## config.mk

```make
export PLATFORM = asap7
export DESIGN_NAME = regfile_dump_unit
export DESIGN_NICKNAME = d
export VERILOG_FILES = /design/src/rtl/regfile_dump_unit_pkg.sv /design/src/rtl/regfile_dump_unit.sv
export SDC_FILE = /design/constraint.sdc
export NUM_CORES = 1
export LEC_CHECK = 0
export BUFFER_PORTS_ARGS = -buffer_cell BUFx2_ASAP7_75t_R
export CAP_MARGIN = 20
export CORE_ASPECT_RATIO = 1.75
export CORE_UTILIZATION = 40
export CORNER = BC
export DETAILED_ROUTE_END_ITERATION = 8
export HOLD_SLACK_MARGIN = 12.0
export PLACE_DENSITY_LB_ADDON = 0.08
export SLEW_MARGIN = 20
export SYNTH_ARGS = -nofsm -noshare
export SYNTH_HDL_FRONTEND = slang
export SYNTH_SLANG_ARGS = --single-unit
```

## constraint.sdc

```tcl
# times in ps, capacitances in fF
create_clock -name clk -period 345 [get_ports clk]
set_input_delay 69 -clock clk [delete_from_list [all_inputs] [get_ports clk]]
set_output_delay 69 -clock clk [all_outputs]
set_load 2 [all_outputs]
```

## src/rtl/regfile_dump_unit_pkg.sv

```systemverilog
// rtl/regfile_dump_unit_pkg.sv - shared types and defaults for the register-file dump responder
package regfile_dump_unit_pkg;

  localparam int NUM_REGS_DEF = 32;
  localparam int DATA_W_DEF   = 32;
  localparam int IDX_W_DEF    = 5;

  typedef enum logic [1:0] {
    ST_IDLE,
    ST_FREEZE,
    ST_SEND,
    ST_DONE
  } dump_state_e;

endpackage

```

## src/rtl/regfile_dump_unit.sv

```systemverilog
// rtl/regfile_dump_unit.sv - freezes writeback and streams every architectural register over valid/ready
module regfile_dump_unit
  import regfile_dump_unit_pkg::*;
#(
  parameter int NUM_REGS = NUM_REGS_DEF,
  parameter int DATA_W   = DATA_W_DEF,
  parameter int IDX_W    = IDX_W_DEF
) (
  input  logic              clk,
  input  logic              rst,
  input  logic              dump_req_i,
  output logic              busy_o,
  output logic              freeze_o,
  input  logic              freeze_ack_i,
  output logic [IDX_W-1:0]  rf_rd_addr_o,
  input  logic [DATA_W-1:0] rf_rd_data_i,
  output logic              dump_valid_o,
  input  logic              dump_ready_i,
  output logic [IDX_W-1:0]  dump_idx_o,
  output logic [DATA_W-1:0] dump_data_o,
  output logic              dump_last_o,
  output logic              done_o
);

  localparam logic [IDX_W-1:0] LAST_IDX = IDX_W'(NUM_REGS - 1);

  dump_state_e       state_q, state_d;
  logic [IDX_W-1:0]  idx_q, idx_d;
  logic [DATA_W-1:0] data_q, data_d;
  logic              last_q, last_d;
  logic [IDX_W-1:0]  rd_addr;
  logic [IDX_W-1:0]  next_idx;
  logic              handshake;

  assign next_idx  = idx_q + IDX_W'(1);
  assign handshake = (state_q == ST_SEND) && dump_ready_i;

  always_comb begin
    state_d = state_q;
    idx_d   = idx_q;
    data_d  = data_q;
    last_d  = last_q;
    rd_addr = '0;
    unique case (state_q)
      ST_IDLE: begin
        if (dump_req_i) state_d = ST_FREEZE;
      end
      ST_FREEZE: begin
        if (freeze_ack_i) begin
          // x0 is hardwired, so its beat never goes through the read port
          idx_d   = '0;
          data_d  = '0;
          last_d  = (LAST_IDX == '0);
          state_d = ST_SEND;
        end
      end
      ST_SEND: begin
        rd_addr = idx_q;
        if (handshake) begin
          if (last_q) begin
            idx_d   = '0;
            data_d  = '0;
            last_d  = 1'b0;
            state_d = ST_DONE;
          end else begin
            // Look ahead one register so the next beat is ready on the accepting edge
            rd_addr = next_idx;
            idx_d   = next_idx;
            data_d  = rf_rd_data_i;
            last_d  = (next_idx == LAST_IDX);
          end
        end
      end
      ST_DONE: begin
        state_d = ST_IDLE;
      end
      default: begin
        state_d = ST_IDLE;
      end
    endcase
  end

  always_ff @(posedge clk or negedge rst) begin
    if (!rst) begin
      state_q <= ST_IDLE;
      idx_q   <= '0;
      data_q  <= '0;
      last_q  <= 1'b0;
    end else begin
      state_q <= state_d;
      idx_q   <= idx_d;
      data_q  <= data_d;
      last_q  <= last_d;
    end
  end

  assign busy_o       = (state_q != ST_IDLE);
  assign freeze_o     = (state_q == ST_FREEZE) || (state_q == ST_SEND);
  assign dump_valid_o = (state_q == ST_SEND);
  assign done_o       = (state_q == ST_DONE);
  assign rf_rd_addr_o = rd_addr;
  assign dump_idx_o   = idx_q;
  assign dump_data_o  = data_q;
  assign dump_last_o  = last_q;

endmodule

```

==> flow_summary_export.csv, run 1 <==
group,metric,value,unit
detailed_routing,drt_iter0_drc,39,
placed_design,globalplace.congestion,0.545,
detailed_routing,post_drt_via_cell_ratio,5.43,
outcome,status,"complete, no violations",
cts,tritoncts,"built",
worst_hold_path,hp-class,"primary input to flip-flop",
logic_synthesis,yosys.area.top_type_share,55.3,%
setup_path,crit_type,"flip-flop to output pin",
power,peakVddDrop,3.74,mV
timing,slew_headroom,60.2,%
floorplan,fp-row-count,40,
cts,clock_latency,42,ps
timing,tns,0,ps
logic_synthesis,syn_area_per_cell,0.167,um^2
floorplan,dieWidth,8.26,um
setup_path,cpPeakStageDelay,69,ps
finish,design_area,37.4,um^2
logic_synthesis,yosysWarnings,1,
cts,htreeDepth,2,
setup_path,critPathCaptureType,"output pin",
setup_path,cp_slowest_cell,"DFFASRHQNx1",
timing,fin_skew,2.35,ps
global_routing,grt_start_max_net_pins,41,
floorplan,core-area,67.1,um^2
placed_design,hpwl,423,um
cts,clock_tree.root_cell,"BUFx4",
logic_synthesis,yosysMostFrequentCell,"DFFASRHQNx1",
power,totalPowerFinal,0.752,mW
detailed_routing,vias,1989,
finish,diodes,0,
placed_design,portBuffers,83,
timing,finalSetupViolCount,0,
logic_synthesis,netlist_top_cells_count,"40 x DFFASRHQNx1, 39 x INVx1, 20 x AO22x2",
cts,ctsResizeCount,0,
global_routing,grt_pass1_vias,1961,
setup_path,cp_cell_sequence,"AND4x2 -> AO21x1 -> OA211x2 -> BUFx2",
timing,slew_violations,0,
logic_synthesis,yosysSeqAreaShare,55.3,%
detailed_routing,drc,0,
detailed_routing,ant_nets,0,
power,powerDensity,20100,nW/um^2
logic_synthesis,ys_types,29,
detailed_routing,routedWlPerCell,1.55,um
logic_synthesis,ys.flop_type,"DFFASRHQNx1",
timing,period_needed,297,ps
finish,fin_nets,322,
logic_synthesis,netlist.top_cell.by_area,"DFFASRHQNx1",
finish,drive_above_1_share,46.2,%
detailed_routing,first_pass_iters,3,
cts,cts_setup_buffers,0,
floorplan,initial_core_util,40.9,%
logic_synthesis,synthArstFlopShare,100,%
logic_synthesis,synthTopCellsByArea,"DFFASRHQNx1 55%, AO22x2 11%, AO22x1 6.2%, INVx1 6.2%, OA31x2 2.4%",
setup_path,startpoint_type,"flip-flop",
timing,finalHoldViolations,0,
setup_path,worstPathMaxFanout,24,
cts,numCtsBuffers,5,
detailed_routing,wirelength,568,um
setup_path,arrival,228,ps
logic_synthesis,synth.cell_area,27.4,um^2
finish,area_growth,36.5,%
floorplan,die_h,13.0,um
cts,cts_hold_buf,0,
power,power.static_leakage,15.7,nW
timing,rsz0062_at_grt,"no",
cts,cts_max_path_buffers,2,
placed_design,place_area,36.3,um^2
logic_synthesis,synthCells,164,
timing,fin_hold_ws,38.2,ps
timing,worst_pin_slew,127,ps
global_routing,grt_util_all_layers,6.82,%
logic_synthesis,ys_ff_latch,40,
timing,clock.fmax,3.37,GHz
cts,clock-sinks,40,
flow_run,maxCapViolCount,0,
global_routing,overflow,0,
floorplan,die_area,107,um^2
global_routing,grt_first_pass_wirelength,905,um
setup_path,cp_data_required_time,276,ps
cts,clk_pin_slew,18,ps
finish,fillers,402,
timing,period_share,86.1,%
floorplan,pin_count,84,
placed_design,dpl.cell_count,358,
finish,instances_no_fill,366,
-- kinds of logic (layout without fill, tap and decap cells) --
family,after synthesis,after routing,share of synthesized area (%)
and+or+nand+nor,21,21,7.29
buffers and inverters,51,134,11.9
DFF,40,40,55.3
xor gates and xnor gates,2,2,1.17
other,1,40,0.160
AOI/OAI and AO/OA,49,49,24.2
-- power by group --
group / internal [mW] / switching, mW / leakage [nW]
Clock: 0.0866 / 0.0569 / 0.989
Sequential: 0.233 / 0.0386 / 4.33
Combinational: 0.166 / 0.171 / 10.4
-- metal layers --
metal	wire (um)	vias to the layer above	track usage, %
M1	-	742	-
M2	204	1080	14.1
M3	268	121	13.1
M4	64	46	3.47
M5	30	0	3.21
M6	0	0	0
M7	0	-	0
-- cell usage in the layout, fill, tap and decap left out --
cell,n
AO22x2,20
AO32x1,2
OA211x2,2
AO22x1,13
BUFx12,2
AND4x2,1
INVx3,1
OR3x1,3
AND3x1,3
INVx1,39
OAI21x1,2
BUFx2,83
NOR2x1,3
AOI21x1,1
BUFx4,5
NAND2x1,2
OA21x2,1
DFFASRHQNx1,40
INVx2,1
XOR2x2,1
TIEHIx1,40
OR4x1,1
BUFx3,2
BUFx8,1
AO21x1,5
XNOR2x2,1
AND2x2,3
OA31x2,3
OR2x2,3
AND2x4,2
-- through the flow --
stage / setup WS (ps) / util [%]
3_3_place_gp: 80.0 / 54.1
2_1_floorplan: 125 / -
3_5_place_dp: 80.5 / 54.1
6_report: 48.1 / 55.8
5_1_grt: 38.8 / 55.8
4_1_cts: 46.9 / 55.8
-- area by class of cell --
cell class                 instances  area (um^2)  share of cell area (%)
sequential                        40         15.2                    40.5
multi-input combinational         72         8.95                    23.9
tap                               80         2.33                    6.24
inverter                          41         1.84                    4.91
tie                               40         1.75                    4.68
timing repair buffer              85         6.23                    16.6
clock buffer                       8         1.15                    3.08
-- worst max-delay path, delay by kind of cell (launching register included) --
| family | cells | cell delay, ps |
|---|---|---|
| compound gates | 2 | 42 |
| buf+inv | 1 | 15 |
| flops | 1 | 69 |
| simple gates | 1 | 59 |
-- registers in the layout, indices dropped and copies added, names as in the netlist --
name and count:
state_q 2, dump_idx_o 5, dump_data_o 32, dump_last_o 1
-- path summary, 6_finish.rpt --
check,depth (start not counted),startpoint,slack [ps],to
max,4,state_q[0]$_DFFE_PN0P_,48,rf_rd_addr_o[1]
min,2,rf_rd_data_i[30],38,dump_data_o[30]$_DFFE_PN0P_
max reg2reg,4,state_q[0]$_DFFE_PN0P_,121,dump_idx_o[2]$_DFFE_PN0P_
min reg2reg,2,dump_data_o[13]$_DFFE_PN0P_,46,dump_data_o[13]$_DFFE_PN0P_
max in group asynchronous,1,rst,271,dump_data_o[23]$_DFFE_PN0P_
min in group asynchronous,1,rst,48,dump_data_o[7]$_DFFE_PN0P_
Note: power is estimated with default switching activity, not from simulation.
==> run 2, diff against run 1 <==
- BUFFER_PORTS_ARGS: -buffer_cell BUFx2_ASAP7_75t_R -> -buffer_cell BUFx4_ASAP7_75t_R
- MAX_ROUTING_LAYER: not set -> M5
==> flow_summary_export.csv, run 2 (synthesis results as in run 1) <==
group,metric,value,unit
setup_path,cp.buffers_inverters,1,
timing,fin_skew,2.17,ps
finish,fin_nets,322,
global_routing,grt_util_all_layers,9.26,%
timing,finalHoldViolations,0,
timing,fin_hold_ws,36.9,ps
timing,period_needed,301,ps
cts,clock_latency,41,ps
power,powerDensity,19500,nW/um^2
timing,finalSetupViolCount,0,
detailed_routing,first_pass_iters,3,
detailed_routing,vias,1980,
setup_path,rr_startpoint,"state_q[0]$_DFFE_PN0P_",
global_routing,grt_pass1_vias,1957,
setup_path,worstPathMaxFanout,24,
setup_path,cp_cell_sequence,"AND4x2 -> AO21x1 -> OA211x2 -> BUFx4",
cts,htreeDepth,2,
setup_path,cpPeakStageDelay,69,ps
detailed_routing,wirelength,590,um
finish,area_growth,44.2,%
global_routing,grt_start_max_net_pins,41,
detailed_routing,drc,0,
cts,cts_hold_buf,0,
global_routing,overflow,0,
timing,tns,0,ps
floorplan,fp-row-count,40,
floorplan,die_area,107,um^2
cts,numCtsBuffers,5,
setup_path,crit_start,"state_q[0]$_DFFE_PN0P_",
placed_design,hpwl,448,um
detailed_routing,drt_iter0_drc,22,
power,switching_power,0.267,mW
detailed_routing,post_drt_via_cell_ratio,5.41,
floorplan,pin_count,84,
placed_design,globalplace.congestion,0.580,
finish,diodes,0,
setup_path,critPathCaptureType,"output pin",
detailed_routing,ant_nets,0,
cts,cts_max_path_buffers,2,
detailed_routing,routedWlPerCell,1.61,um
finish,layout_commonest_cell,"BUFx4",
setup_path,cp_top_family,"flip-flops",
placed_design,portBuffers,83,
placed_design,dpl.cell_count,358,
floorplan,dieWidth,8.26,um
placed_design,place_area,38.7,um^2
setup_path,crit_type,"flip-flop to output pin",
timing,slew_violations,0,
finish,drive_above_1_share,46.2,%
finish,design_area,39.5,um^2
cts,ctsResizeCount,0,
power,intPower,0.503,mW
power,netSwitchingFraction,34.6,%
outcome,status,"complete, no violations",
cts,clock_tree.root_cell,"BUFx4",
global_routing,grt_first_pass_wirelength,945,um
cts,clk_pin_slew,17,ps
timing,period_share,87.4,%
floorplan,die_h,13.0,um
cts,clock-sinks,40,
timing,slew_headroom,71.8,%
timing,rsz0062_at_grt,"no",
floorplan,initial_core_util,40.9,%
finish,mostFrequentLayoutCells,"88 x BUFx4, 40 x DFFASRHQNx1, 40 x TIEHIx1",
worst_hold_path,hp-class,"primary input to asynchronous set/reset pin",
timing,worst_pin_slew,90.2,ps
setup_path,arrival,232,ps
finish,largest_reg_flops,32,
setup_path,reg2reg_slack,122,ps
setup_path,cp_slowest_cell,"DFFASRHQNx1",
power,p_clk_share,14.3,%
finish,instances_no_fill,366,
cts,tritoncts,"built",
setup_path,cp_data_required_time,276,ps
power,peakVddDrop,3.30,mV
cts,cts_setup_buffers,0,
floorplan,core-area,67.1,um^2
flow_run,maxCapViolCount,0,
power,combPwrFrac,50.4,%
power,power.static_leakage,17.9,nW
setup_path,startpoint_type,"flip-flop",
power,seqPwrFrac,35.3,%
timing,clock.fmax,3.32,GHz
[run 2: cell count changes in the layout (fill, tap and decap cells not counted)]
cell,before,now
BUFx12,2,0
BUFx2,83,1
BUFx4,5,88
INVx4,0,1
[run 2: power by group through the flow]
stage	Combinational [mW]	Sequential (mW)	Clock [mW]
CTS	0.393	0.272	0.113
global placement	0.391	0.276	0
detailed placement	0.391	0.277	0
finish	0.388	0.272	0.110
floorplan	0.275	0.263	0
global route	0.408	0.275	0.118
[run 2: final cells by class]
type                            count  area [um^2]
Multi-Input combinational cell     72         8.95
Fill cell                         369         27.5
Inverter                           41         1.84
Sequential cell                    40         15.2
Tap cell                           80         2.33
Clock inverter                      1       0.0875
Tie cell                           40         1.75
Clock buffer                        7        0.758
Timing Repair Buffer               85         8.65
[run 2: path summary, 6_finish.rpt]
kind / to / cells after the start
worst max-delay path: rf_rd_addr_o[1] / 4
worst min-delay path: dump_data_o[12]$_DFFE_PN0P_ / 1
worst max register to register: dump_idx_o[2]$_DFFE_PN0P_ / 4
worst min register to register: dump_data_o[8]$_DFFE_PN0P_ / 2
max in group asynchronous: dump_data_o[23]$_DFFE_PN0P_ / 1
min in group clk: dump_data_o[4]$_DFFE_PN0P_ / 2
[run 2: metal layers]
metal | GRT usage (%) | wire [um] | vias up
M3 | 13.1 | 275 | 137
M6 | - | 0 | 0
M5 | 3.61 | 41 | 0
M4 | 3.47 | 59 | 46
M2 | 15.0 | 214 | 1055
M7 | - | 0 | -
M1 | - | - | 742
[run 2: metrics by stage]
step	util [%]	total power, mW	setup slack, ps
after floorplan	-	0.538	125
after global placement	57.7	0.666	73.9
after detailed placement	57.7	0.668	73.9
after CTS	58.9	0.778	42.2
after global routing	58.9	0.801	36.0
final	58.9	0.770	43.6
==> run 3, diff against run 2 <==
- REMOVE_ABC_BUFFERS: not set -> 1
==> flow_summary_export.csv, run 3 (synthesis results as in run 1) <==
group,metric,value,unit
outcome,status,"complete, no violations",
power,totalPowerFinal,0.769,mW
global_routing,grt_first_pass_wirelength,935,um
timing,fin_skew,2.06,ps
cts,ctsResizeCount,0,
setup_path,cp.buffers_inverters,2,
cts,clock_tree.root_cell,"BUFx4",
finish,mostFrequentLayoutCells,"88 x BUFx4, 40 x DFFASRHQNx1, 40 x TIEHIx1",
setup_path,critPathCaptureType,"output pin",
floorplan,fp-row-count,40,
detailed_routing,drt_iter0_drc,33,
floorplan,core-area,67.1,um^2
finish,drive_above_1_share,46.2,%
finish,largest_reg_flops,32,
placed_design,globalplace.congestion,0.593,
flow_run,maxCapViolCount,0,
timing,finalHoldViolations,0,
setup_path,reg2reg_depth,4,
placed_design,portBuffers,83,
cts,cts_setup_buffers,0,
worst_hold_path,hp-class,"primary input to asynchronous set/reset pin",
detailed_routing,vias,1975,
cts,tritoncts,"built",
floorplan,pin_count,84,
finish,layout_commonest_cell,"BUFx4",
timing,period_share,88.0,%
cts,clk_pin_slew,16,ps
timing,slew_violations,0,
timing,period_needed,304,ps
cts,cts_hold_buf,0,
floorplan,dieWidth,8.26,um
power,peakVddDrop,3.80,mV
finish,finish.utilization,58.9,%
finish,fillers,367,
setup_path,cpPeakStageDelay,68,ps
floorplan,die_h,13.0,um
setup_path,cp_data_required_time,276,ps
setup_path,startpoint_type,"flip-flop",
finish,diodes,0,
global_routing,grt_pass1_vias,1956,
global_routing,grt_util_all_layers,9.22,%
floorplan,die_area,107,um^2
cts,htreeDepth,2,
detailed_routing,wl_m3,273,um
timing,finalSetupViolCount,0,
cts,numCtsBuffers,5,
timing,tns,0,ps
floorplan,initial_core_util,40.9,%
detailed_routing,drc,0,
setup_path,crit_type,"flip-flop to output pin",
cts,cts_max_path_buffers,2,
detailed_routing,post_drt_via_cell_ratio,5.40,
setup_path,cp_slowest_cell,"DFFASRHQNx1",
cts,clock_latency,41,ps
detailed_routing,ant_nets,0,
setup_path,worstPathMaxFanout,23,
power,powerDensity,19500,nW/um^2
timing,worst_pin_slew,88.5,ps
detailed_routing,wirelength,579,um
detailed_routing,wl_m4,47,um
setup_path,arrival,235,ps
global_routing,overflow,0,
detailed_routing,wirelength_m2,213,um
cts,clock-sinks,40,
timing,slew_headroom,72.3,%
finish,area_growth,44.2,%
setup_path,crit_cells,4,
detailed_routing,routedWlPerCell,1.58,um
setup_path,cp_top_family,"flip-flops",
power,power.static_leakage,17.9,nW
detailed_routing,first_pass_iters,3,
setup_path,cp_cell_sequence,"AND4x2 -> BUFx3 -> AO21x1 -> BUFx4",
global_routing,grt_start_max_net_pins,41,
timing,clock.fmax,3.29,GHz
finish,fin_nets,322,
placed_design,hpwl,446,um
timing,rsz0062_at_grt,"no",
## run 3: cell count changes in the layout (fill, tap and decap cells not counted)
cell / delta
BUFx2: +1
INVx4: -1
## run 3: per-layer routing
metal | vias to the layer above | global-route usage, % | share of wire [%]
M1 | 742 | - | -
M2 | 1067 | 14.4 | 37
M3 | 117 | 13.7 | 47
M4 | 49 | 2.97 | 8.1
M5 | 0 | 3.93 | 7.6
M6 | 0 | - | 0
M7 | - | - | 0
## run 3: report_power, final
group	internal, mW	leakage, nW	switching, mW	total, mW
Sequential	0.233	4.33	0.0386	0.272
Clock	0.0551	0.620	0.0522	0.107
Combinational	0.217	13.0	0.173	0.389
Total	0.505	17.9	0.263	0.769
## run 3: area by class of cell
class	count	area (um^2)	share of cell area, %
Tap cell	80	2.33	5.90
Multi-Input combinational cell	72	8.95	22.7
Inverter	41	1.84	4.65
Clock buffer	8	0.831	2.10
Sequential cell	40	15.2	38.4
Timing Repair Buffer	85	8.65	21.9
Tie cell	40	1.75	4.43
## run 3: path summary, 6_finish.rpt
check	startpoint	end	slack (ps)
hold reg to reg	dump_data_o[25]$_DFFE_PN0P_	dump_data_o[25]$_DFFE_PN0P_	46
setup reg to reg	state_q[0]$_DFFE_PN0P_	dump_idx_o[4]$_DFFE_PN0P_	125
min in group clk	rf_rd_data_i[31]	dump_data_o[31]$_DFFE_PN0P_	45
setup / recovery	state_q[0]$_DFFE_PN0P_	rf_rd_addr_o[4]	41
hold / removal	rst	dump_data_o[24]$_DFFE_PN0P_	35
max in group asynchronous	rst	dump_data_o[30]$_DFFE_PN0P_	287
## run 3: metrics by stage
step | worst slack (ps) | instance area [um^2] | instances | hold slack (ps)
2_1_floorplan | 102 | 27.7 | 193 | 51.2
3_3_place_gp | 70.0 | 38.7 | 358 | 45.8
3_5_place_dp | 71.0 | 38.7 | 358 | 45.8
4_1_cts | 38.6 | 39.5 | 366 | 38.9
5_1_grt | 30.6 | 39.5 | 366 | 36.9
6_report | 41.4 | 39.5 | 366 | 35.4
